==> config.mk <==
export PLATFORM = ihp-sg13g2
export DESIGN_NAME = dmem_access_ctrl
export DESIGN_NICKNAME = d
export VERILOG_FILES = /design/src/rtl/dmem_access_ctrl.sv
export SDC_FILE = /design/constraint.sdc
export NUM_CORES = 1
export LEC_CHECK = 0
export BUFFER_PORTS_ARGS = -buffer_cell sg13g2_buf_2
export CORE_MARGIN = 20
export CORE_UTILIZATION = 44
export DETAILED_ROUTE_END_ITERATION = 6
export GPL_TIMING_DRIVEN = 0
export PLACE_DENSITY_LB_ADDON = 0.25
export SKIP_LAST_GASP = 1
export SYNTH_ARGS = -nofsm -noshare
export SYNTH_HDL_FRONTEND = slang
export SYNTH_SLANG_ARGS = --single-unit
==> constraint.sdc <==
create_clock -name cpu_clk_50M -period 1 [get_ports cpu_clk_50M]
set_input_delay 0.15 -clock cpu_clk_50M [delete_from_list [all_inputs] [get_ports cpu_clk_50M]]
set_output_delay 0.15 -clock cpu_clk_50M [all_outputs]
set_load 0.03 [all_outputs]
==> src/rtl/dmem_access_ctrl.sv <==
// Data-memory access sequencer: issues one load/store at a time on the valid/ready bus,
// holds the pipeline while it is in flight, and reports load data / fault to the memory stage.
module dmem_access_ctrl #(
    parameter int ADDR_W  = 64,
    parameter int DATA_W  = 64,
    parameter int TIMEOUT = 255
) (
    input  logic                  cpu_clk_50M,
    input  logic                  cpu_rst_n,
    input  logic                  mem_req,
    input  logic                  mem_we,
    input  logic [1:0]            mem_size,
    input  logic [ADDR_W-1:0]     mem_addr,
    input  logic [DATA_W-1:0]     mem_wdata,
    input  logic [DATA_W/8-1:0]   mem_wstrb,
    input  logic                  excep_flush,
    output logic                  bus_req_valid,
    input  logic                  bus_req_ready,
    output logic                  bus_we,
    output logic [ADDR_W-1:0]     bus_addr,
    output logic [DATA_W-1:0]     bus_wdata,
    output logic [DATA_W/8-1:0]   bus_wstrb,
    input  logic                  bus_rsp_valid,
    input  logic [DATA_W-1:0]     bus_rsp_data,
    input  logic                  bus_rsp_err,
    output logic                  data_read_stall,
    output logic [DATA_W-1:0]     mem_rdata,
    output logic                  mem_done,
    output logic                  mem_fault
);

    localparam int STRB_W = DATA_W / 8;
    localparam logic [7:0] TO_LAST = 8'(TIMEOUT - 1);

    typedef enum logic [2:0] {
        S_IDLE,
        S_REQ,
        S_WAIT,
        S_DONE,
        S_DRAIN
    } state_t;

    state_t              state_reg, state_next;
    logic                we_reg, we_next;
    logic [ADDR_W-1:0]   addr_reg, addr_next;
    logic [DATA_W-1:0]   wdata_reg, wdata_next;
    logic [STRB_W-1:0]   wstrb_reg, wstrb_next;
    logic [DATA_W-1:0]   rdata_reg, rdata_next;
    logic                fault_reg, fault_next;
    logic                abort_reg, abort_next;
    logic                done_pend_reg, done_pend_next;
    logic                outst_reg, outst_next;
    logic [7:0]          cnt_reg, cnt_next;

    // Low address bits that must be zero for each access size (byte/half/word/dword).
    logic [2:0] align_mask;
    logic       misaligned;

    genvar gi;
    generate
        for (gi = 0; gi < 3; gi++) begin : g_align
            assign align_mask[gi] = (mem_size > 2'(gi));
        end
    endgenerate

    assign misaligned = |(mem_addr[2:0] & align_mask);

    always_ff @(posedge cpu_clk_50M or negedge cpu_rst_n) begin
        if (!cpu_rst_n) begin
            state_reg     <= S_IDLE;
            we_reg        <= 1'b0;
            addr_reg      <= '0;
            wdata_reg     <= '0;
            wstrb_reg     <= '0;
            rdata_reg     <= '0;
            fault_reg     <= 1'b0;
            abort_reg     <= 1'b0;
            done_pend_reg <= 1'b0;
            outst_reg     <= 1'b0;
            cnt_reg       <= '0;
        end else begin
            state_reg     <= state_next;
            we_reg        <= we_next;
            addr_reg      <= addr_next;
            wdata_reg     <= wdata_next;
            wstrb_reg     <= wstrb_next;
            rdata_reg     <= rdata_next;
            fault_reg     <= fault_next;
            abort_reg     <= abort_next;
            done_pend_reg <= done_pend_next;
            outst_reg     <= outst_next;
            cnt_reg       <= cnt_next;
        end
    end

    always_comb begin
        state_next      = state_reg;
        we_next         = we_reg;
        addr_next       = addr_reg;
        wdata_next      = wdata_reg;
        wstrb_next      = wstrb_reg;
        rdata_next      = rdata_reg;
        fault_next      = fault_reg;
        abort_next      = abort_reg;
        done_pend_next  = done_pend_reg;
        outst_next      = outst_reg;
        cnt_next        = cnt_reg;
        bus_req_valid   = 1'b0;
        data_read_stall = 1'b0;
        mem_done        = 1'b0;

        case (state_reg)
            S_IDLE: begin
                data_read_stall = mem_req & ~excep_flush;
                if (mem_req && !excep_flush) begin
                    we_next        = mem_we;
                    addr_next      = mem_addr;
                    wdata_next     = mem_wdata;
                    wstrb_next     = mem_wstrb;
                    abort_next     = 1'b0;
                    done_pend_next = 1'b0;
                    outst_next     = 1'b0;
                    fault_next     = misaligned;
                    state_next     = misaligned ? S_DONE : S_REQ;
                end
            end

            S_REQ: begin
                // The request stays up until accepted even when aborted, so the bus never sees a withdrawal.
                bus_req_valid   = 1'b1;
                data_read_stall = 1'b1;
                if (excep_flush) begin
                    abort_next = 1'b1;
                end
                if (bus_req_ready) begin
                    cnt_next   = '0;
                    outst_next = 1'b1;
                    state_next = (excep_flush || abort_reg) ? S_DRAIN : S_WAIT;
                end
            end

            S_WAIT: begin
                data_read_stall = 1'b1;
                cnt_next        = cnt_reg + 8'd1;
                if (excep_flush) begin
                    abort_next = 1'b1;
                    if (bus_rsp_valid) begin
                        outst_next = 1'b0;
                        state_next = S_IDLE;
                    end else begin
                        state_next = S_DRAIN;
                    end
                end else if (bus_rsp_valid) begin
                    outst_next = 1'b0;
                    fault_next = bus_rsp_err;
                    if (!we_reg) begin
                        rdata_next = bus_rsp_data;
                    end
                    state_next = S_DONE;
                end else if (cnt_reg == TO_LAST) begin
                    fault_next     = 1'b1;
                    done_pend_next = 1'b1;
                    state_next     = S_DRAIN;
                end
            end

            S_DONE: begin
                mem_done = 1'b1;
                if (bus_rsp_valid) begin
                    outst_next = 1'b0;
                end
                // A timed-out access still owes the bus one response; go back and absorb it.
                state_next = (outst_reg && !bus_rsp_valid) ? S_DRAIN : S_IDLE;
            end

            S_DRAIN: begin
                data_read_stall = mem_req;
                if (excep_flush) begin
                    abort_next = 1'b1;
                end
                if (bus_rsp_valid) begin
                    outst_next = 1'b0;
                end
                if (done_pend_reg && !abort_reg && !excep_flush) begin
                    done_pend_next = 1'b0;
                    state_next     = S_DONE;
                end else if (bus_rsp_valid || !outst_reg) begin
                    done_pend_next = 1'b0;
                    state_next     = S_IDLE;
                end
            end

            default: begin
                state_next = S_IDLE;
            end
        endcase
    end

    assign bus_we    = we_reg;
    assign bus_addr  = addr_reg;
    assign bus_wdata = wdata_reg;
    assign bus_wstrb = wstrb_reg;
    assign mem_rdata = rdata_reg;
    assign mem_fault = mem_done & fault_reg;

endmodule

==> ihp-sg13g2_excerpts/config.mk <==
# Excerpt of ihp-sg13g2/config.mk
# The design's config.mk overrides what is set with ?=.
export DONT_USE_CELLS += \
sg13g2_lgcp_1 \
sg13g2_sighold \
sg13g2_slgcp_1 \
sg13g2_dfrbp_2
export CORE_MARGIN ?= 17.5
export PLACE_DENSITY ?= 0.65
export MIN_ROUTING_LAYER    ?= Metal2
export MAX_ROUTING_LAYER    ?= Metal5
==> ihp-sg13g2_excerpts/tech.lef <==
# Excerpt of ihp-sg13g2/lef/sg13g2_tech.lef
LAYER Metal2
  TYPE ROUTING ;
  DIRECTION VERTICAL ;
  PITCH 0.48 ;
  WIDTH 0.20 ;
END Metal2
LAYER Metal3
  TYPE ROUTING ;
  DIRECTION HORIZONTAL ;
  PITCH 0.42 ;
  WIDTH 0.20 ;
END Metal3
LAYER Metal4
  TYPE ROUTING ;
  DIRECTION VERTICAL ;
  PITCH 0.48 ;
  WIDTH 0.20 ;
END Metal4
LAYER Metal5
  TYPE ROUTING ;
  DIRECTION HORIZONTAL ;
  PITCH 0.42 ;
  WIDTH 0.20 ;
END Metal5
# Excerpt of ihp-sg13g2/lef/sg13g2_stdcell.lef
SITE CoreSite
  CLASS CORE ;
  SIZE 0.48 BY 3.78 ;
END CoreSite
==> ihp-sg13g2_excerpts/setRC.tcl <==
# Excerpt of ihp-sg13g2/setRC.tcl
# kohm/um and pF/um, for estimates until the routed wires are extracted.
set_layer_rc -layer Metal2 -resistance 2.53519E-03 -capacitance 1.69121E-04
set_layer_rc -layer Metal3 -resistance 1.54329E-03 -capacitance 1.82832E-04
set_layer_rc -layer Metal4 -resistance 6.31424E-04 -capacitance 1.66454E-04
set_layer_rc -layer Metal5 -resistance 6.84051E-04 -capacitance 8.57431E-05
set_wire_rc -signal -resistance 2.07259E-03 -capacitance 1.73072E-04
set_wire_rc -clock -resistance 2.48603E-03 -capacitance 1.44812E-04
==> ihp-sg13g2_excerpts/cells.lib <==
/* Excerpt of the cell library that the flow read, with its values unchanged. Cells: for some kinds
   of gate, the type with the most instances after synthesis of run 1. Some cells of the worst setup
   path after layout of run 1 are included. Some of that path's arcs have their delay table, with
   only the index points near the path's slews and loads. Of an arc's conditions, only those that
   set its delay on the path are kept. Further tables are examples, with their first few index
   points only. Everything else is left out. */
/* ihp-sg13g2/lib/sg13g2_stdcell_typ_1p20V_25C.lib */
library (sg13g2_stdcell_typ_1p20V_25C) {
  delay_model : table_lookup;
  capacitive_load_unit (1,pf);
  leakage_power_unit : "1pW";
  time_unit : "1ns";
  voltage_unit : "1V";
  nom_temperature : 25;
  nom_voltage : 1.2;
  operating_conditions (sg13g2_stdcell_typ_1p20V_25C) {
    process : 1;
    temperature : 25;
    voltage : 1.2;
  }
  lu_table_template (TIMING_DELAY_7x7ds1) {
    variable_1 : input_net_transition;
    variable_2 : total_output_net_capacitance;
  }
  power_lut_template (passive_POWER_7x1ds1) {
    variable_1 : input_transition_time;
  }
  cell (sg13g2_buf_16) {
    area : 45.36;
    pin (X) {
      direction : "output";
      function : "A";
      timing () {
        related_pin : "A";
        timing_sense : positive_unate;
        timing_type : combinational;
        cell_fall (TIMING_DELAY_7x7ds1) {
          index_1 ("0.0186, 0.0966, 0.174");
          index_2 ("0.001, 0.3744, 0.624");
          values ( \
            "0.0631229, 0.12956, 0.165312", \
            "0.100157, 0.167888, 0.203552", \
            "0.124746, 0.194519, 0.230303" \
          );
        }
      }
    }
    pin (A) {
      direction : "input";
      capacitance : 0.0170499;
      rise_capacitance : 0.0173358;
      fall_capacitance : 0.016764;
    }
  }
  cell (sg13g2_buf_8) {
    area : 23.5872;
    pin (X) {
      direction : "output";
      function : "A";
      timing () {
        related_pin : "A";
        timing_sense : positive_unate;
        timing_type : combinational;
        cell_fall (TIMING_DELAY_7x7ds1) {
          index_1 ("0.0966, 0.174, 0.3294, 0.6408");
          index_2 ("0.001, 0.1872");
          values ( \
            "0.100198, 0.166951", \
            "0.124937, 0.193854", \
            "0.160674, 0.234479", \
            "0.209615, 0.292884" \
          );
        }
      }
    }
    pin (A) {
      direction : "input";
      capacitance : 0.00856578;
      rise_capacitance : 0.00870885;
      fall_capacitance : 0.00842272;
    }
  }
  cell (sg13g2_dfrbpq_1) {
    area : 48.9888;
    cell_leakage_power : 510.516;
    pin (Q) {
      direction : "output";
      function : "IQ";
    }
    pin (CLK) {
      direction : "input";
      capacitance : 0.00276968;
      rise_capacitance : 0.00296935;
      fall_capacitance : 0.00253673;
      internal_power () {
        rise_power (passive_POWER_7x1ds1) {
          index_1 ("0.0186, 0.0966");
          values ( \
            "0.0110468, 0.0106605" \
          );
        }
      }
    }
    pin (D) {
      direction : "input";
      capacitance : 0.00141962;
      rise_capacitance : 0.00140953;
      fall_capacitance : 0.00142972;
    }
    pin (RESET_B) {
      direction : "input";
      capacitance : 0.00508666;
      rise_capacitance : 0.00509659;
      fall_capacitance : 0.00507838;
    }
    ff (IQ,IQN) {
      clear : "RESET_B'";
      clocked_on : "CLK";
      next_state : "D";
    }
  }
  cell (sg13g2_dfrbpq_2) {
    area : 50.8032;
    pin (Q) {
      direction : "output";
      function : "IQ";
      timing () {
        related_pin : "CLK";
        timing_sense : non_unate;
        timing_type : rising_edge;
        cell_rise (TIMING_DELAY_7x7ds1) {
          index_1 ("0.0186, 0.0966");
          index_2 ("0.001, 0.0468, 0.078");
          values ( \
            "0.167479, 0.239245, 0.282804", \
            "0.205028, 0.276785, 0.320311" \
          );
        }
      }
    }
    pin (CLK) {
      direction : "input";
      capacitance : 0.00277906;
      rise_capacitance : 0.00297907;
      fall_capacitance : 0.00254571;
    }
    pin (D) {
      direction : "input";
      capacitance : 0.00142328;
      rise_capacitance : 0.00141333;
      fall_capacitance : 0.00143324;
    }
    pin (RESET_B) {
      direction : "input";
      capacitance : 0.00513072;
      rise_capacitance : 0.00514108;
      fall_capacitance : 0.00512209;
    }
    ff (IQ,IQN) {
      clear : "RESET_B'";
      clocked_on : "CLK";
      next_state : "D";
    }
  }
  cell (sg13g2_mux2_1) {
    area : 18.144;
    cell_leakage_power : 246.339;
    pin (X) {
      direction : "output";
      function : "(!S*A0)+(S*A1)";
      timing () {
        related_pin : "S";
        timing_sense : negative_unate;
        timing_type : combinational;
        when : "(A0 * !A1)";
        cell_rise (TIMING_DELAY_7x7ds1) {
          index_1 ("0.0186, 0.0966");
          index_2 ("0.001, 0.0234, 0.039");
          values ( \
            "0.115562, 0.184804, 0.228487", \
            "0.148863, 0.218209, 0.261906" \
          );
        }
      }
    }
    pin (A0) {
      direction : "input";
      capacitance : 0.00278055;
      rise_capacitance : 0.00282301;
      fall_capacitance : 0.00273808;
    }
    pin (A1) {
      direction : "input";
      capacitance : 0.00288461;
      rise_capacitance : 0.0029269;
      fall_capacitance : 0.00284232;
    }
    pin (S) {
      direction : "input";
      capacitance : 0.00505031;
      rise_capacitance : 0.00509659;
      fall_capacitance : 0.00500403;
    }
  }
  cell (sg13g2_nand3_1) {
    area : 9.072;
    pin (Y) {
      direction : "output";
      function : "!(A*B*C)";
      timing () {
        related_pin : "B";
        timing_sense : negative_unate;
        timing_type : combinational;
        cell_fall (TIMING_DELAY_7x7ds1) {
          index_1 ("0.0186, 0.0966");
          index_2 ("0.001, 0.0234");
          values ( \
            "0.0533148, 0.188643", \
            "0.0793009, 0.223065" \
          );
        }
      }
    }
    pin (A) {
      direction : "input";
      capacitance : 0.00287977;
      rise_capacitance : 0.00291574;
      fall_capacitance : 0.0028438;
    }
    pin (B) {
      direction : "input";
      capacitance : 0.00300949;
      rise_capacitance : 0.00311491;
      fall_capacitance : 0.00290407;
    }
    pin (C) {
      direction : "input";
      capacitance : 0.00297917;
      rise_capacitance : 0.00310025;
      fall_capacitance : 0.00285809;
    }
  }
  cell (sg13g2_nor2b_2) {
    area : 12.7008;
    pin (Y) {
      direction : "output";
      function : "!(A+!B_N)";
      timing () {
        related_pin : "B_N";
        timing_sense : positive_unate;
        timing_type : combinational;
        cell_rise (TIMING_DELAY_7x7ds1) {
          index_1 ("0.0186, 0.0966");
          index_2 ("0.001, 0.0468");
          values ( \
            "0.0785573, 0.213982", \
            "0.116584, 0.252127" \
          );
        }
      }
    }
    pin (A) {
      direction : "input";
      capacitance : 0.00567165;
      rise_capacitance : 0.00582798;
      fall_capacitance : 0.00551533;
    }
    pin (B_N) {
      direction : "input";
      capacitance : 0.00268047;
      rise_capacitance : 0.00272502;
      fall_capacitance : 0.00263592;
    }
  }
  cell (sg13g2_o21ai_1) {
    area : 9.072;
    cell_leakage_power : 126.64;
    pin (Y) {
      direction : "output";
      function : "!((A1+A2)*B1)";
    }
    pin (A1) {
      direction : "input";
      capacitance : 0.00337155;
      rise_capacitance : 0.00346418;
      fall_capacitance : 0.00327892;
    }
    pin (A2) {
      direction : "input";
      capacitance : 0.0033406;
      rise_capacitance : 0.00352754;
      fall_capacitance : 0.00315366;
    }
    pin (B1) {
      direction : "input";
      capacitance : 0.00320963;
      rise_capacitance : 0.00329962;
      fall_capacitance : 0.00311964;
    }
  }
}
# ---- Word level (Yosys, flattened, before mapping)
# Cells that the tools add are included.
# Widths: inputs -> output; s select.
dict set report classes {
  n_lt_le_gt_ge 3
  n_bitwise 5
  n_eq_ne 15
  reduce_logical 28
  muxes 33
  n_addsub 1
}
# cell n
set ops {}
lappend ops {{$mux 3} 10}
lappend ops {{$pmux 8 s2} 1}
lappend ops {{$reduce_and 4->1} 4}
lappend ops {{$pmux 3 s5} 1}
lappend ops {{$mux 1} 14}
lappend ops {{$ne 2x2->1 const B} 5}
lappend ops {{$pmux 1 s3} 3}
lappend ops {{$reduce_or 3->1} 3}
lappend ops {{$add 8x1->8 const B} 1}
lappend ops {{$eq 8x8->1 const B} 1}
lappend ops {{$mux 8} 1}
lappend ops {{$eq 3x2->1 const B} 2}
lappend ops {{$ne 3x3->1 const B} 2}
lappend ops {{$reduce_and 6->1} 1}
lappend ops {{$reduce_bool 2->1} 3}
lappend ops {{$reduce_bool 3->1} 2}
lappend ops {{$gt 2x1->1 const B} 2}
lappend ops {{$logic_and 1x1->1} 4}
lappend ops {{$logic_not 1->1} 4}
lappend ops {{$ne 2x1->1 const B} 2}
lappend ops {{$ne 4x4->1 const B} 1}
lappend ops {{$pmux 1 s2} 2}
lappend ops {{$reduce_and 2->1} 2}
lappend ops {{$and 3x3->3} 1}
lappend ops {{10 further kinds} 13}
dict set report totals {
  output_inout_bits 205
  elab_cells 96
  regBits 216
  input_bits 210
}

# ---- Depth between registers and ports, before layout
# Gate-level depths: netlist of run 1.
dict set report logic_depth {
  ltp_word 6
  depth_mapped 7
  depth_no_buf 5
}

# ---- Worst setup path before layout of run 1
# OpenSTA, ideal clock, no wires.
dict set report synth_timing {
  path_type {flip-flop to flip-flop}
  startpoint {register state_reg[2]}
  endpoint {register we_reg (netlist: bus_we)}
  period_less_slack_ns 1.072
  arrival_ns 0.949
  setup_time_ns 0.123
  t_required_ns 0.877
  path_buffers 3
  slack_ns -0.072
  path_stages_with_launch 8
  path_cell_list {dfrbpq_1 -> buf_4 -> nor2_1 -> nand2_2 -> nor2_2 -> buf_8 -> buf_16 -> mux2_1}
}
dict set report synth_between {
  elab_chain_cells 2
}
# element line
set synth_lines {}
lappend synth_lines {{start: declaration} 43} ;# state_t state_reg, state_next;
lappend synth_lines {{start signal: assignment} 82} ;# state_reg <= state_next;
lappend synth_lines {{$logic_not 3->1} 112} ;# case (state_reg)
lappend synth_lines {{$reduce_and 2->1 (no line)} n/a}
lappend synth_lines {{end signal: assignment} 83} ;# we_reg <= we_next;
lappend synth_lines {{end: declaration} 44} ;# logic we_reg, we_next;
# No other way between the ends.
# A chain may end at the register's enable or synchronous reset.

# ---- Worst setup path after layout of run 1
dict set report layout_timing {
  startpoint {register state_reg[1]}
  endpoint {register rdata_reg[33] (netlist: mem_rdata[33])}
}
dict set report layout_between {
  elab_chain_cells 2
}
# element line
set layout_lines {}
lappend layout_lines {{$eq 3x2->1} 112}
lappend layout_lines {{$reduce_and 4->1 (no line)} n/a}
lappend layout_lines {{end signal: assignment} 87} ;# rdata_reg <= rdata_next;
lappend layout_lines {{end: declaration} 48} ;# logic [DATA_W-1:0] rdata_reg, rdata_next;
# No other way between the ends.

# ---- Cells and area after synthesis of run 1, for the excerpt's cell types
# cell n total_area_um2
set synth_cell_usage {}
lappend synth_cell_usage {dfrbpq_1 216 10581.6}
lappend synth_cell_usage {mux2_1 201 3646.9}
lappend synth_cell_usage {o21ai_1 20 181.4}
lappend synth_cell_usage {buf_16 16 725.8}
lappend synth_cell_usage {buf_8 5 117.9}
lappend synth_cell_usage {nand3_1 4 36.3}
lappend synth_cell_usage {nor2b_2 2 25.4}
lappend synth_cell_usage {{types not in the excerpt (21)} 95 865.4}
lappend synth_cell_usage {total 559 16180.7}

# ---- Cell delays on the worst setup path of the routed design of run 1
# Extracted parasitics: loads include the wires, and delays are computed at the effective capacitance, not at the whole load.
dict set report layout_launch {
  path_type {flip-flop to flip-flop}
  launch_clock_arrival_ns 0.3033
}
# cell arc edges wire_delay_in_ns input_transition_ns fanout load_pF arc_delay_ns
set layout_path_arcs {}
lappend layout_path_arcs {dfrbpq_2 {CLK -> Q} {rise -> rise} 0.0000 0.0276 3 0.0120 0.1891}
lappend layout_path_arcs {nor2b_2 {B_N -> Y} {rise -> rise} 0.0001 0.0382 2 0.0074 0.1069}
lappend layout_path_arcs {nor2b_2 {B_N -> Y} {rise -> rise} 0.0000 0.0496 2 0.0094 0.1186}
lappend layout_path_arcs {nand3_1 {B -> Y} {rise -> fall} 0.0000 0.0561 1 0.0192 0.1787}
lappend layout_path_arcs {buf_8 {A -> X} {fall -> fall} 0.0006 0.1940 2 0.0262 0.1388}
lappend layout_path_arcs {buf_16 {A -> X} {fall -> fall} 0.0006 0.0320 7 0.1181 0.0899}
lappend layout_path_arcs {buf_16 {A -> X} {fall -> fall} 0.0005 0.0370 2 0.0330 0.0775}
lappend layout_path_arcs {buf_16 {A -> X} {fall -> fall} 0.0007 0.0226 8 0.0586 0.0748}
lappend layout_path_arcs {mux2_1 {S -> X} {fall -> rise} 0.0018 0.0264 1 0.0091 0.1440}
dict set report layout_capture {
  arrival_ns 1.4261
  t_required_ns 1.1725
  slack_ns -0.2536
}

==> results of run 1 <==
[cell type report]
| class | count | area [µm²] |
|---|---|---|
| fill | 1540 | 12100 |
| sequential | 216 | 10600 |
| timing repair buffer | 549 | 6460 |
| multi-input combinational | 310 | 4760 |
| clock buffer | 33 | 1390 |
| buffer | 25 | 934 |
| inverter | 3 | 16.3 |
[power by group through the flow]
| stage | Clock [mW] | Combinational (mW) | Sequential (mW) |
|---|---|---|---|
| after floorplan | 0 | 4.06 | 22.1 |
| after global placement | 0 | 12.1 | 18.7 |
| after detailed placement | 0 | 12.4 | 18.6 |
| after CTS | 6.87 | 14.1 | 18.6 |
| after global routing | 7.18 | 15.3 | 19.0 |
| final | 6.83 | 14.6 | 18.7 |
[final timing paths]
path / slack [ns] / cells past startpoint / to / start
setup reg to reg: -0.25 / 8 / mem_rdata[33]$_DFFE_PN0P_ / state_reg[1]$_DFFE_PN0P_
min in group asynchronous: 0.26 / 2 / bus_wdata[61]$_DFFE_PN0P_ / cpu_rst_n
hold / removal: 0.03 / 2 / bus_addr[3]$_DFFE_PN0P_ / mem_addr[3]
max in group asynchronous: 0.08 / 5 / bus_wdata[36]$_DFFE_PN0P_ / cpu_rst_n
setup / recovery: -0.25 / 8 / mem_rdata[33]$_DFFE_PN0P_ / state_reg[1]$_DFFE_PN0P_
hold reg to reg: 0.28 / 2 / fault_reg$_DFFE_PN0P_ / fault_reg$_DFFE_PN0P_
[per-layer routing]
metal / vias up / global-route usage / share of wire
Metal2: 3112 / 0.241 / 0.52
Metal4: 0 / 0 / 0.012
Metal1: 3323 / - / -
Metal5: - / 0 / 0
Metal3: 97 / 0.165 / 0.46
[cell families (layout without fill, tap and decap cells)]
logic type	count (synthesis)	count (layout)
DFF	216	216
and+or+nand+nor	64	64
buffers and inverters	33	610
xor gates and xnor gates	1	1
AOI/OAI and AO/OA	44	44
muxes	201	201
[cell usage in the layout (no fill, tap or decap), types with 2 or more instances in the layout]
cell      instances
nor2b_2           4
or2_1             4
dfrbpq_1        212
dfrbpq_2          4
buf_4             2
buf_1            71
inv_1             3
and2_1            2
a21oi_2           6
nand2b_1          3
nand3_1           4
buf_8            31
o21ai_1          20
nand2_2           3
a22oi_1           3
buf_2           422
nor3_2            2
a21oi_1           8
nand2_1          10
nor2b_1           3
nor2_1           10
and2_2            3
nand3b_1          3
nor2_2            9
mux2_1          201
buf_16           81
a21o_1            5
[worst register-to-register path: stages (launching register included)]
cell,delay [ns]
dfrbpq_2,0.19
nor2b_2,0.11
nor2b_2,0.12
nand3_1,0.18
buf_8,0.14
buf_16,0.09
buf_16,0.08
buf_16,0.08
mux2_1,0.15
[stage by stage]
stage               TNS, ns   util  hold slack (ns)
floorplan             -7.14      -            0.247
global placement    -454.90  0.551            0.283
detailed placement  -178.15  0.564            0.291
CTS                  -34.67  0.655           0.0178
global route         -49.86  0.667          0.00908
finish               -38.41  0.667           0.0343
[repair_timing]
item | 4_1_cts | 5_1_grt
setup buffers | 68 | 19
resized for setup | 169 | 44
cloned | 0 | 0
pin swaps | 30 | 24
setup endpoints to repair | 225 | 235
hold buffers | 0 | 0
==> metrics.md, run 1 <==
| Metric | Value |
|---|---|
| Family with the most delay on the worst path | `simple AND/OR/NAND/NOR gates` |
| Initial Util | `0.447` |
| Max_slew headroom | `0.900` |
| Wl on Metal2 | `approximately 22000 µm` |
| Global-route wire length before repair | `59700 µm` |
| WL Metal3 | `roughly 20000 µm` |
| I/O pin cnt | `415` |
| DIE HEIGHT | `232 µm` |
| Synthesis-to-layout area growth | `49.2%` |
| DRT Wirelength | `42700 µm` |
| Most common library cells after synthesis | `216 x dfrbpq_1, 201 x mux2_1, 20 x o21ai_1, 18 x nor2_1, 16 x buf_16` |
| 1st-pass router iterations | `4` |
| CTS tree | `built` |
| Final hold vios | `0` |
| Startpoint Class | `flip-flop` |
| Place WS | `-1.09 ns` |
| Register area share after synthesis | `0.654` |
| Max-fanout violation count | `0` |
| Post-synthesis compound-gate area fraction | `0.0267` |
| GPL Wtd Cong | `0.621` |
| Crit-path cells | `nor2b_2 > nor2b_2 > nand3_1 > buf_8 > buf_16 > buf_16 > buf_16 > mux2_1` |
| Final period util | `1.25` |
| Total power | `between 40 and 50 mW` |
| XOR/XNOR share of the synthesized area | `0.000897` |
| Crit Path Category | `flip-flop to flip-flop` |
| Drt drc | `0` |
| Fin. max-slew vios | `0` |
| CP required | `approximately 1.2 ns` |
| Clock Root Buffer | `buf_8` |
| Hold Path Class | `primary input to flip-flop` |
| CP max FO | `8` |
| Design area | `0.0241 mm²` |
| PnR worst setup slack | `-0.254 ns` |
| Mux contribution to synthesized area | `0.225` |
| Simple-Gate Fraction of Synth Area | `0.0343` |
| Placed Area | `0.0204 mm²` |
| Worst EP arrival | `around 1.4 ns` |
| Failing checks | `setup timing` |
| Final nets | `1347` |
| Power share of the combinational group | `0.365` |
| Share of layout cells above drive strength 1 | `0.501` |
| Port bufs | `between 400 and 500` |
| Yosys reg bits | `about 220` |
| Ranking of synthesized cells by area | `dfrbpq_1 65%, mux2_1 23%, buf_16 4.5%` |
| Skew final | `0.0160 ns` |
| Placed cell count | `between 1k and 1.5k` |
| Cell Rows | `50` |
| VDD IR-drop max | `roughly 31 mV` |
| Grt ovf | `0` |
| Syn_nets | `769` |
| Final setup fails | `220` |
| Clk sinks | `approximately 220` |
| Clock buffer depth | `3` |
| CP Buf/Inv Count | `4` |
| Area of the core | `0.0362 mm²` |
| Initial antenna violation count | `0` |
| Largest net degree at the start of global routing | `9` |
| Vias | `6532` |
| Vias per cell | `5.75` |
| DR iter-0 viols | `384` |
| # Max-Cap Violations | `0` |
| Distinct cells, synth | `28` |
| Status | `finished, violations left` |
| PwrDens | `~1700 mW/mm²` |
| Fmax | `0.798 GHz` |
| Share of the synthesized area in the top cell type | `0.654` |
| Biggest cell delay along the critical path | `around 0.19 ns` |
| Post-Layout Cell Count | `roughly 1.1k` |
| Static Leak | `1030 nW` |
| Part of the power in registers | `0.465` |
| Main synth FF type | `dfrbpq_1` |
| Main combinational cell family by area after synthesis | `multiplexers` |
| DIE AREA | `0.0537 mm²` |
| RSZ-0062 raised after global routing | `true` |
| Clock power frac | `0.170` |
| Vias in the first global route | `7089` |
| Clock latency on the worst-skew pair | `0.30 ns` |
| Crit path capture type | `flip-flop` |
| Yosys warns | `1` |
| Drt wl/cell | `37.6 µm` |
| Tap Count | `0` |
| Inserted Diodes | `0` |
| TritonCTS buffer count | `32` |
| Post-synth top area cell | `dfrbpq_1` |
| Synth Instances | `559` |
| Most common cell in the netlist | `dfrbpq_1` |
| Cell-internal power | `around 29 mW` |
| CP most frequent cell | `buf_16` |
| Mapped cell area | `around 0.016 mm²` |
| Syn_area_per_cell | `28.9 µm²` |
| Min cycle time layout | `approximately 1.3 ns` |
| Die span in x | `around 230 µm` |
| Reg clk slew, reported paths | `~0.030 ns` |
| Final ANT Viol Nets | `0` |
| Max stage delay cell, worst path | `dfrbpq_2` |
| CTS H-tree depth | `2` |
| Net Sw Power | `11.2 mW` |
| Switching Fraction | `0.279` |
| DR WL Metal4 | `about 520 µm` |
| Slew @ Worst Pin | `about 0.25 ns` |
| Hpwl dp | `roughly 33000 µm` |
| GRT Total Usage | `0.0995` |
Power figures use the tool's default switching activity.
==> run 2, diff against run 1 <==
--- a/config.mk
+++ b/config.mk
@@ -5,6 +5,7 @@
 export SDC_FILE = /design/constraint.sdc
 export NUM_CORES = 1
 export LEC_CHECK = 0
+export ABC_AREA = 1
 export BUFFER_PORTS_ARGS = -buffer_cell sg13g2_buf_2
 export CORE_MARGIN = 20
 export CORE_UTILIZATION = 44
==> metrics.md, run 2 <==
| Metric | Value |
|---|---|
| Min Hold Slack | `0.0329 ns (-0.00142 ns)` |
| Clk sinks | `216 (unchanged)` |
| Failing checks | `setup timing` |
| Clock buffer depth | `3 (unchanged)` |
| Hold EP | `outst_reg$_DFFE_PN0P_` |
| Net Sw Power | `10.8 mW (-3.6%)` |
| Drt drc | `0 (unchanged)` |
| Fin. max-slew vios | `0 (unchanged)` |
| DR iter-0 viols | `240 (-38%)` |
| Total power | `38.5 mW (-3.9%)` |
| Power share of the combinational group | `0.337 (-0.028)` |
| Static Leak | `972 nW (-5.6%)` |
| Most common library cells after synthesis | `216 x dfrbpq_1, 195 x mux2_1, 40 x nand2_1, 17 x inv_1, 17 x o21ai_1` |
| 1st-pass router iterations | `4 (unchanged)` |
| Initial Util | `0.453 (+0.00620)` |
| Fmax | `0.729 GHz (-8.6%)` |
| Grt ovf | `0 (unchanged)` |
| CTS H-tree depth | `2 (unchanged)` |
| Hold Path Origin | `bus_req_ready` |
| Placed Area | `0.0201 mm² (-1.4%)` |
| Post-synth top area cell | `dfrbpq_1` |
| # hold bufs at CTS | `0 (unchanged)` |
| Switching Fraction | `0.280 (+0.000922)` |
| R2r setup slk | `-0.37 ns (-0.12 ns)` |
| CTS tree | `built` |
| Area occupied by multi-input gates | `0.00466 mm² (-2.1%)` |
| Hold Path Class | `primary input to flip-flop` |
| Distinct cells, synth | `25 (-11%)` |
| Hold Crit Depth | `3 (+1)` |
| Status | `finished, violations left` |
| Max_slew headroom | `0.896 (-0.00429)` |
| DRT Wirelength | `41100 µm (-3.7%)` |
| PnR worst setup slack | `-0.371 ns (-0.118 ns)` |
| Commonest non-fill, non-tap cell in the layout | `buf_2` |
| Share of layout cells above drive strength 1 | `0.486 (-0.0154)` |
| Part of the power in registers | `0.487 (+0.022)` |
| Mapped cell area | `0.0159 mm² (-1.6%)` |
| Final setup fails | `220 (unchanged)` |
| Final period util | `1.37 (+0.118)` |
| Hpwl dp | `32700 µm (-0.86%)` |
| CP required | `1.17 ns (about the same)` |
| Fin util | `0.667 (about the same)` |
| Vias in the first global route | `7084 (-0.071%)` |
| Worst EP arrival | `1.54 ns (+0.11 ns)` |
| RR Endpoint | `bus_addr[32]$_DFFE_PN0P_` |
| Vias per cell | `5.65 (-1.8%)` |
| Register area share after synthesis | `0.665 (+0.0109)` |
| Initial antenna violation count | `0 (unchanged)` |
| Area of the core | `0.0351 mm² (-3.0%)` |
| FF-to-FF Start | `state_reg[0]$_DFFE_PN0P_` |
| DIE HEIGHT | `230 µm (-0.68%)` |
| GRT Total Usage | `0.0977 (-0.00181)` |
| Final nets | `1350 (+0.22%)` |
| Worst R2R Path Depth | `13 (+5)` |
| Post-Layout Cell Count | `1139 (+0.26%)` |
| Skew final | `0.00581 ns (-0.0102 ns)` |
| Wl on Metal2 | `22000 µm (-1.6%)` |
| Max-fanout violation count | `0 (unchanged)` |
| DR WL Metal4 | `606 µm (+16%)` |
| Clock latency on the worst-skew pair | `0.29 ns (about the same)` |
| CP max FO | `8 (unchanged)` |
| GPL Wtd Cong | `0.635 (+2.3%)` |
| Vias | `6430 (-1.6%)` |
| Slew @ Worst Pin | `0.262 ns (+0.0107 ns)` |
| VDD IR-drop max | `26.8 mV (-14%)` |
| Share of the synthesized area in the top cell type | `0.665 (+0.0109)` |
| Largest net degree at the start of global routing | `9 (unchanged)` |
| Syn_nets | `786 (+2.2%)` |
| Clock Root Buffer | `buf_8` |
| Placed cell count | `1048 (+1.3%)` |
| TritonCTS buffer count | `32 (unchanged)` |
| Clock power frac | `0.176 (+0.006)` |
| Reg clk slew, reported paths | `0.03 ns (about the same)` |
| RSZ-0062 raised after global routing | `true` |
| Min cycle time layout | `1.37 ns (+0.118 ns)` |
| Most frequent cells in the layout | `430 x buf_2, 213 x dfrbpq_1, 195 x mux2_1` |
| Die span in x | `230 µm (-0.68%)` |
| Main synth FF type | `dfrbpq_1` |
| Port bufs | `413 (+0.24%)` |
| Global-route wire length before repair | `57300 µm (-4.0%)` |
| WL Metal3 | `18500 µm (-6.7%)` |
| Startpoint Class | `flip-flop` |
| Yosys reg bits | `216 (unchanged)` |
| FILL cells | `1542 (+0.13%)` |
| Inserted Diodes | `0 (unchanged)` |
| Crit path capture type | `flip-flop` |
| DIE AREA | `0.0530 mm² (-1.4%)` |
| Crit Path Category | `flip-flop to flip-flop` |
| Place WS | `-0.928 ns (+0.160 ns)` |
| Final hold vios | `0 (unchanged)` |
| Cell-internal power | `27.8 mW (-4.0%)` |
| I/O pin cnt | `415 (unchanged)` |
| PwrDens | `1650 mW/mm² (-0.96%)` |
| Cell Rows | `49 (-2.0%)` |
| Synthesis-to-layout area growth | `47.1%` |
| # Max-Cap Violations | `0 (unchanged)` |
| Fin Setup TNS | `-51.64 ns (-13.23 ns)` |
| Register area | `0.0106 mm² (about the same)` |
| Synth Instances | `576 (+3.0%)` |
| Final ANT Viol Nets | `0 (unchanged)` |
| Most common cell in the netlist | `dfrbpq_1` |
| Yosys warns | `1 (unchanged)` |
| Design area | `0.0234 mm² (-3.0%)` |
| Ranking of synthesized cells by area | `dfrbpq_1 66%, mux2_1 22%, buf_16 2.3%` |
| Tap Count | `0 (unchanged)` |
| Syn_area_per_cell | `27.6 µm² (-4.5%)` |
| Drt wl/cell | `36.1 µm (-4.0%)` |
## run 2: cell types whose count changed after synthesis, moves of 8 or more
cell     before  now
inv_1         3   17
buf_4         3   11
nand3_1       4   13
nor2_1       18   10
nand2_1      12   40
buf_16       16    8
## run 2: layout make-up
cell class	count	share of cell area
inverters	20	0.00620
plain buffers	24	0.0378
repair buffers	532	0.246
flip-flops and latches	216	0.452
clock buffers	33	0.0593
multi-input cells	314	0.199
## run 2: worst max path at each step
stage / start / endpoint / depth (start not counted)
after floorplan: state_reg[1]$_DFFE_PN0P_ / data_read_stall / 8
after global placement: cpu_rst_n / bus_wdata[28]$_DFFE_PN0P_ / 1
after detailed placement: state_reg[2]$_DFFE_PN0P_ / mem_rdata[30]$_DFFE_PN0P_ / 10
after CTS: state_reg[2]$_DFFE_PN0P_ / mem_rdata[14]$_DFFE_PN0P_ / 10
after global routing: state_reg[0]$_DFFE_PN0P_ / data_read_stall / 8
final: state_reg[0]$_DFFE_PN0P_ / bus_addr[32]$_DFFE_PN0P_ / 13
## run 2: critical path, stage by stage (launching register included)
cell and delay (ns):
dfrbpq_2 0.21, inv_8 0.03, nand2_2 0.06, nor2_2 0.07
nand2_2 0.07, buf_8 0.09, buf_16 0.07, buf_16 0.07
buf_1 0.11, buf_16 0.10, buf_16 0.08, buf_16 0.08
buf_16 0.07, mux2_1 0.14
## run 2: what timing repair did
action,4_1_cts,5_1_grt
gates resized for setup,154,29
setup endpoints to repair,246,273
cloned,0,0
pin swaps,12,9
setup buffers,62,17
## run 2: power by group through the flow
stage | logic [mW] | registers (mW) | clock network, mW
6_report | 13.0 | 18.8 | 6.79
5_1_grt | 13.7 | 19.1 | 7.17
4_1_cts | 12.8 | 18.8 | 6.85
3_5_place_dp | 11.7 | 18.8 | 0
3_3_place_gp | 11.5 | 18.8 | 0
2_1_floorplan | 3.38 | 22.2 | 0
## run 2: kinds of logic (layout without fill, tap and decap cells)
kind of cell,Yosys count,in the layout,share of synthesized area
buffers and inverters,46,609,0.0454
and+or+nand+nor,89,89,0.0473
AOI/OAI and AO/OA,26,26,0.0152
DFF,216,216,0.665
muxes,199,199,0.227
## run 2: routing by layer
layer / vias up / GRT usage / share of wire
Metal2: 3037 / 0.239 / 0.54
Metal1: 3312 / - / -
Metal3: 79 / 0.158 / 0.45
Metal4: 2 / 0.00258 / 0.015
Metal5: - / 0 / 0.00019
==> run 3, diff against run 2 <==
--- a/config.mk
+++ b/config.mk
@@ -5,14 +5,13 @@
 export SDC_FILE = /design/constraint.sdc
 export NUM_CORES = 1
 export LEC_CHECK = 0
-export ABC_AREA = 1
+export ABC_AREA = 0
 export BUFFER_PORTS_ARGS = -buffer_cell sg13g2_buf_2
 export CORE_MARGIN = 20
 export CORE_UTILIZATION = 44
 export DETAILED_ROUTE_END_ITERATION = 6
 export GPL_TIMING_DRIVEN = 0
 export PLACE_DENSITY_LB_ADDON = 0.25
-export SKIP_LAST_GASP = 1
 export SYNTH_ARGS = -nofsm -noshare
 export SYNTH_HDL_FRONTEND = slang
 export SYNTH_SLANG_ARGS = --single-unit
==> metrics.md, run 3 (synthesis gave the netlist of run 1 again) <==
| Metric | Value |
|---|---|
| Crit path capture type | `flip-flop` |
| Initial antenna violation count | `0 (unchanged)` |
| Wl on Metal2 | `21900 µm (-0.68%)` |
| Failing checks | `setup timing` |
| Final setup fails | `218 (-0.91%)` |
| Vias | `6500 (+1.1%)` |
| Hold EP | `bus_addr[3]$_DFFE_PN0P_` |
| DRT Wirelength | `42300 µm (+2.7%)` |
| Static Leak | `1030 nW (+6.4%)` |
| Design area | `0.0241 mm² (+2.9%)` |
| Hold Crit Depth | `2 (-1)` |
| WL Metal3 | `19700 µm (+6.5%)` |
| Largest net degree at the start of global routing | `9 (unchanged)` |
| Hold Path Class | `primary input to flip-flop` |
| GRT Total Usage | `0.0995 (+0.00181)` |
| Commonest non-fill, non-tap cell in the layout | `buf_2` |
| TritonCTS buffer count | `32 (unchanged)` |
| DR WL Metal4 | `681 µm (+12%)` |
| VDD IR-drop max | `31.1 mV (+16%)` |
| Startpoint Class | `flip-flop` |
| Worst R2R Path Depth | `8 (-5)` |
| Post-Layout Cell Count | `1133 (-0.53%)` |
| Die span in x | `232 µm (+0.68%)` |
| Reg clk slew, reported paths | `0.03 ns (about the same)` |
| Tap Count | `0 (unchanged)` |
| Placed Area | `0.0204 mm² (+1.5%)` |
| RSZ-0062 raised after global routing | `true` |
| Fin. max-slew vios | `0 (unchanged)` |
| 1st-pass router iterations | `4 (unchanged)` |
| Global-route wire length before repair | `59700 µm (+4.1%)` |
| Crit Path Category | `flip-flop to flip-flop` |
| Clock Root Buffer | `buf_8` |
| Max-fanout violation count | `0 (unchanged)` |
| Grt ovf | `0 (unchanged)` |
| Drt drc | `0 (unchanged)` |
| Vias per cell | `5.74 (+1.6%)` |
| Hpwl dp | `32900 µm (+0.87%)` |
| # Max-Cap Violations | `0 (unchanged)` |
| Final ANT Viol Nets | `0 (unchanged)` |
| Clk sinks | `216 (unchanged)` |
| Final period util | `1.24 (-0.130)` |
| I/O pin cnt | `415 (unchanged)` |
| GPL Wtd Cong | `0.621 (-2.2%)` |
| Placed cell count | `1035 (-1.2%)` |
| R2r setup slk | `-0.24 ns (+0.13 ns)` |
| DR iter-0 viols | `377 (+57%)` |
| RR Endpoint | `mem_rdata[33]$_DFFE_PN0P_` |
| DIE AREA | `0.0537 mm² (+1.4%)` |
| Cell Rows | `50 (+2.0%)` |
| Worst EP arrival | `1.41 ns (-0.13 ns)` |
| PwrDens | `1660 mW/mm² (+1.0%)` |
| CTS H-tree depth | `2 (unchanged)` |
| Min cycle time layout | `1.24 ns (-0.130 ns)` |
| CP max FO | `8 (unchanged)` |
| Clock buffer depth | `3 (unchanged)` |
| Final nets | `1344 (-0.44%)` |
| Initial Util | `0.447 (-0.00620)` |
| Share of layout cells above drive strength 1 | `0.499 (+0.0132)` |
| Final hold vios | `0 (unchanged)` |
| Total power | `40.1 mW (+3.9%)` |
| CP required | `1.17 ns (about the same)` |
| FF-to-FF Start | `state_reg[1]$_DFFE_PN0P_` |
| Clock latency on the worst-skew pair | `0.30 ns (about the same)` |
| Synthesis-to-layout area growth | `49.0%` |
| Status | `finished, violations left` |
| Max_slew headroom | `0.899 (+0.00304)` |
| PnR worst setup slack | `-0.241 ns (+0.130 ns)` |
| Hold Path Origin | `mem_addr[3]` |
| Fmax | `0.806 GHz (+10%)` |
| CTS tree | `built` |
| DIE HEIGHT | `232 µm (+0.68%)` |
| Slew @ Worst Pin | `0.254 ns (-0.00761 ns)` |
| Port bufs | `412 (-0.24%)` |
| Vias in the first global route | `7079 (-0.071%)` |
| Most frequent cells in the layout | `422 x buf_2, 213 x dfrbpq_1, 201 x mux2_1` |
| Skew final | `0.0127 ns (+0.00693 ns)` |
| Area of the core | `0.0362 mm² (+3.1%)` |
| Inserted Diodes | `0 (unchanged)` |
| Drt wl/cell | `37.3 µm (+3.3%)` |
run 3: cell types whose count changed in the layout (fill, tap and decap cells not counted), sizes merged, moves of 3 or more:
cell    previous run  this run
nand2             42        13
inv               20         3
buf              589       604
nand3             13         4
nor2              11        19
a21oi              7        14
a21o               1         6
nand2b             8         3
nor3               8         3
and2               1         5
or2                0         4
o21ai             17        20
run 3: worst max path at each step:
| stage | from | to | slack, ns |
|---|---|---|---|
| after CTS | state_reg[1]$_DFFE_PN0P_ | mem_rdata[33]$_DFFE_PN0P_ | -0.25 |
| after global routing | state_reg[1]$_DFFE_PN0P_ | mem_rdata[33]$_DFFE_PN0P_ | -0.32 |
| after detailed placement | mem_req | bus_wdata[61]$_DFFE_PN0P_ | -1.09 |
| after global placement | cpu_rst_n | bus_wdata[2]$_DFFE_PN0P_ | -2.02 |
| final | state_reg[1]$_DFFE_PN0P_ | mem_rdata[33]$_DFFE_PN0P_ | -0.24 |
| after floorplan | state_reg[1]$_DFFE_PN0P_ | mem_rdata[10]$_DFFE_PN0P_ | -0.06 |
run 3: through the flow:
stage | util | setup TNS (ns) | setup slack (ns) | hold WS (ns)
after global placement | 0.551 | -454.90 | -2.02 | 0.283
after detailed placement | 0.564 | -178.15 | -1.09 | 0.291
after floorplan | - | -7.14 | -0.0616 | 0.247
after global routing | 0.666 | -49.96 | -0.316 | 0.00891
final | 0.666 | -37.16 | -0.241 | 0.0361
after CTS | 0.656 | -34.32 | -0.246 | 0.0178
run 3: area by class of cell:
| cell class | count | area, µm² |
|---|---|---|
| Multi-Input combinational cell | 310 | 4750 |
| Fill cell | 1538 | 12100 |
| Inverter | 3 | 16.3 |
| Sequential cell | 216 | 10600 |
| Timing Repair Buffer | 545 | 6420 |
| Clock buffer | 33 | 1390 |
| Buffer | 26 | 943 |
run 3: where the power goes:
part | switching, mW | internal [mW]
Clock | 2.41 | 4.41
Combinational | 7.37 | 7.23
Sequential | 1.38 | 17.3
run 3: metal layers:
metal   vias to the layer above  GRT usage  share of wire
Metal4                        0          0          0.016
Metal3                      126      0.165           0.47
Metal1                     3322          -              -
Metal5                        -          0              0
Metal2                     3052      0.241           0.52
run 3: repair_timing:
item / in CTS / in global routing
setup buffers: 68 / 17
hold buffers: 0 / 0
resized for setup: 177 / 35
pin swaps: 35 / 14
endpoints found under the setup margin: 225 / 235
run 3: critical path, stage by stage (launching register included):
cell and delay (ns):
dfrbpq_2 0.19, nor2b_2 0.11, nor2b_2 0.12, nand3_1 0.17
buf_8 0.14, buf_16 0.09, buf_16 0.08, buf_16 0.07
mux2_1 0.15
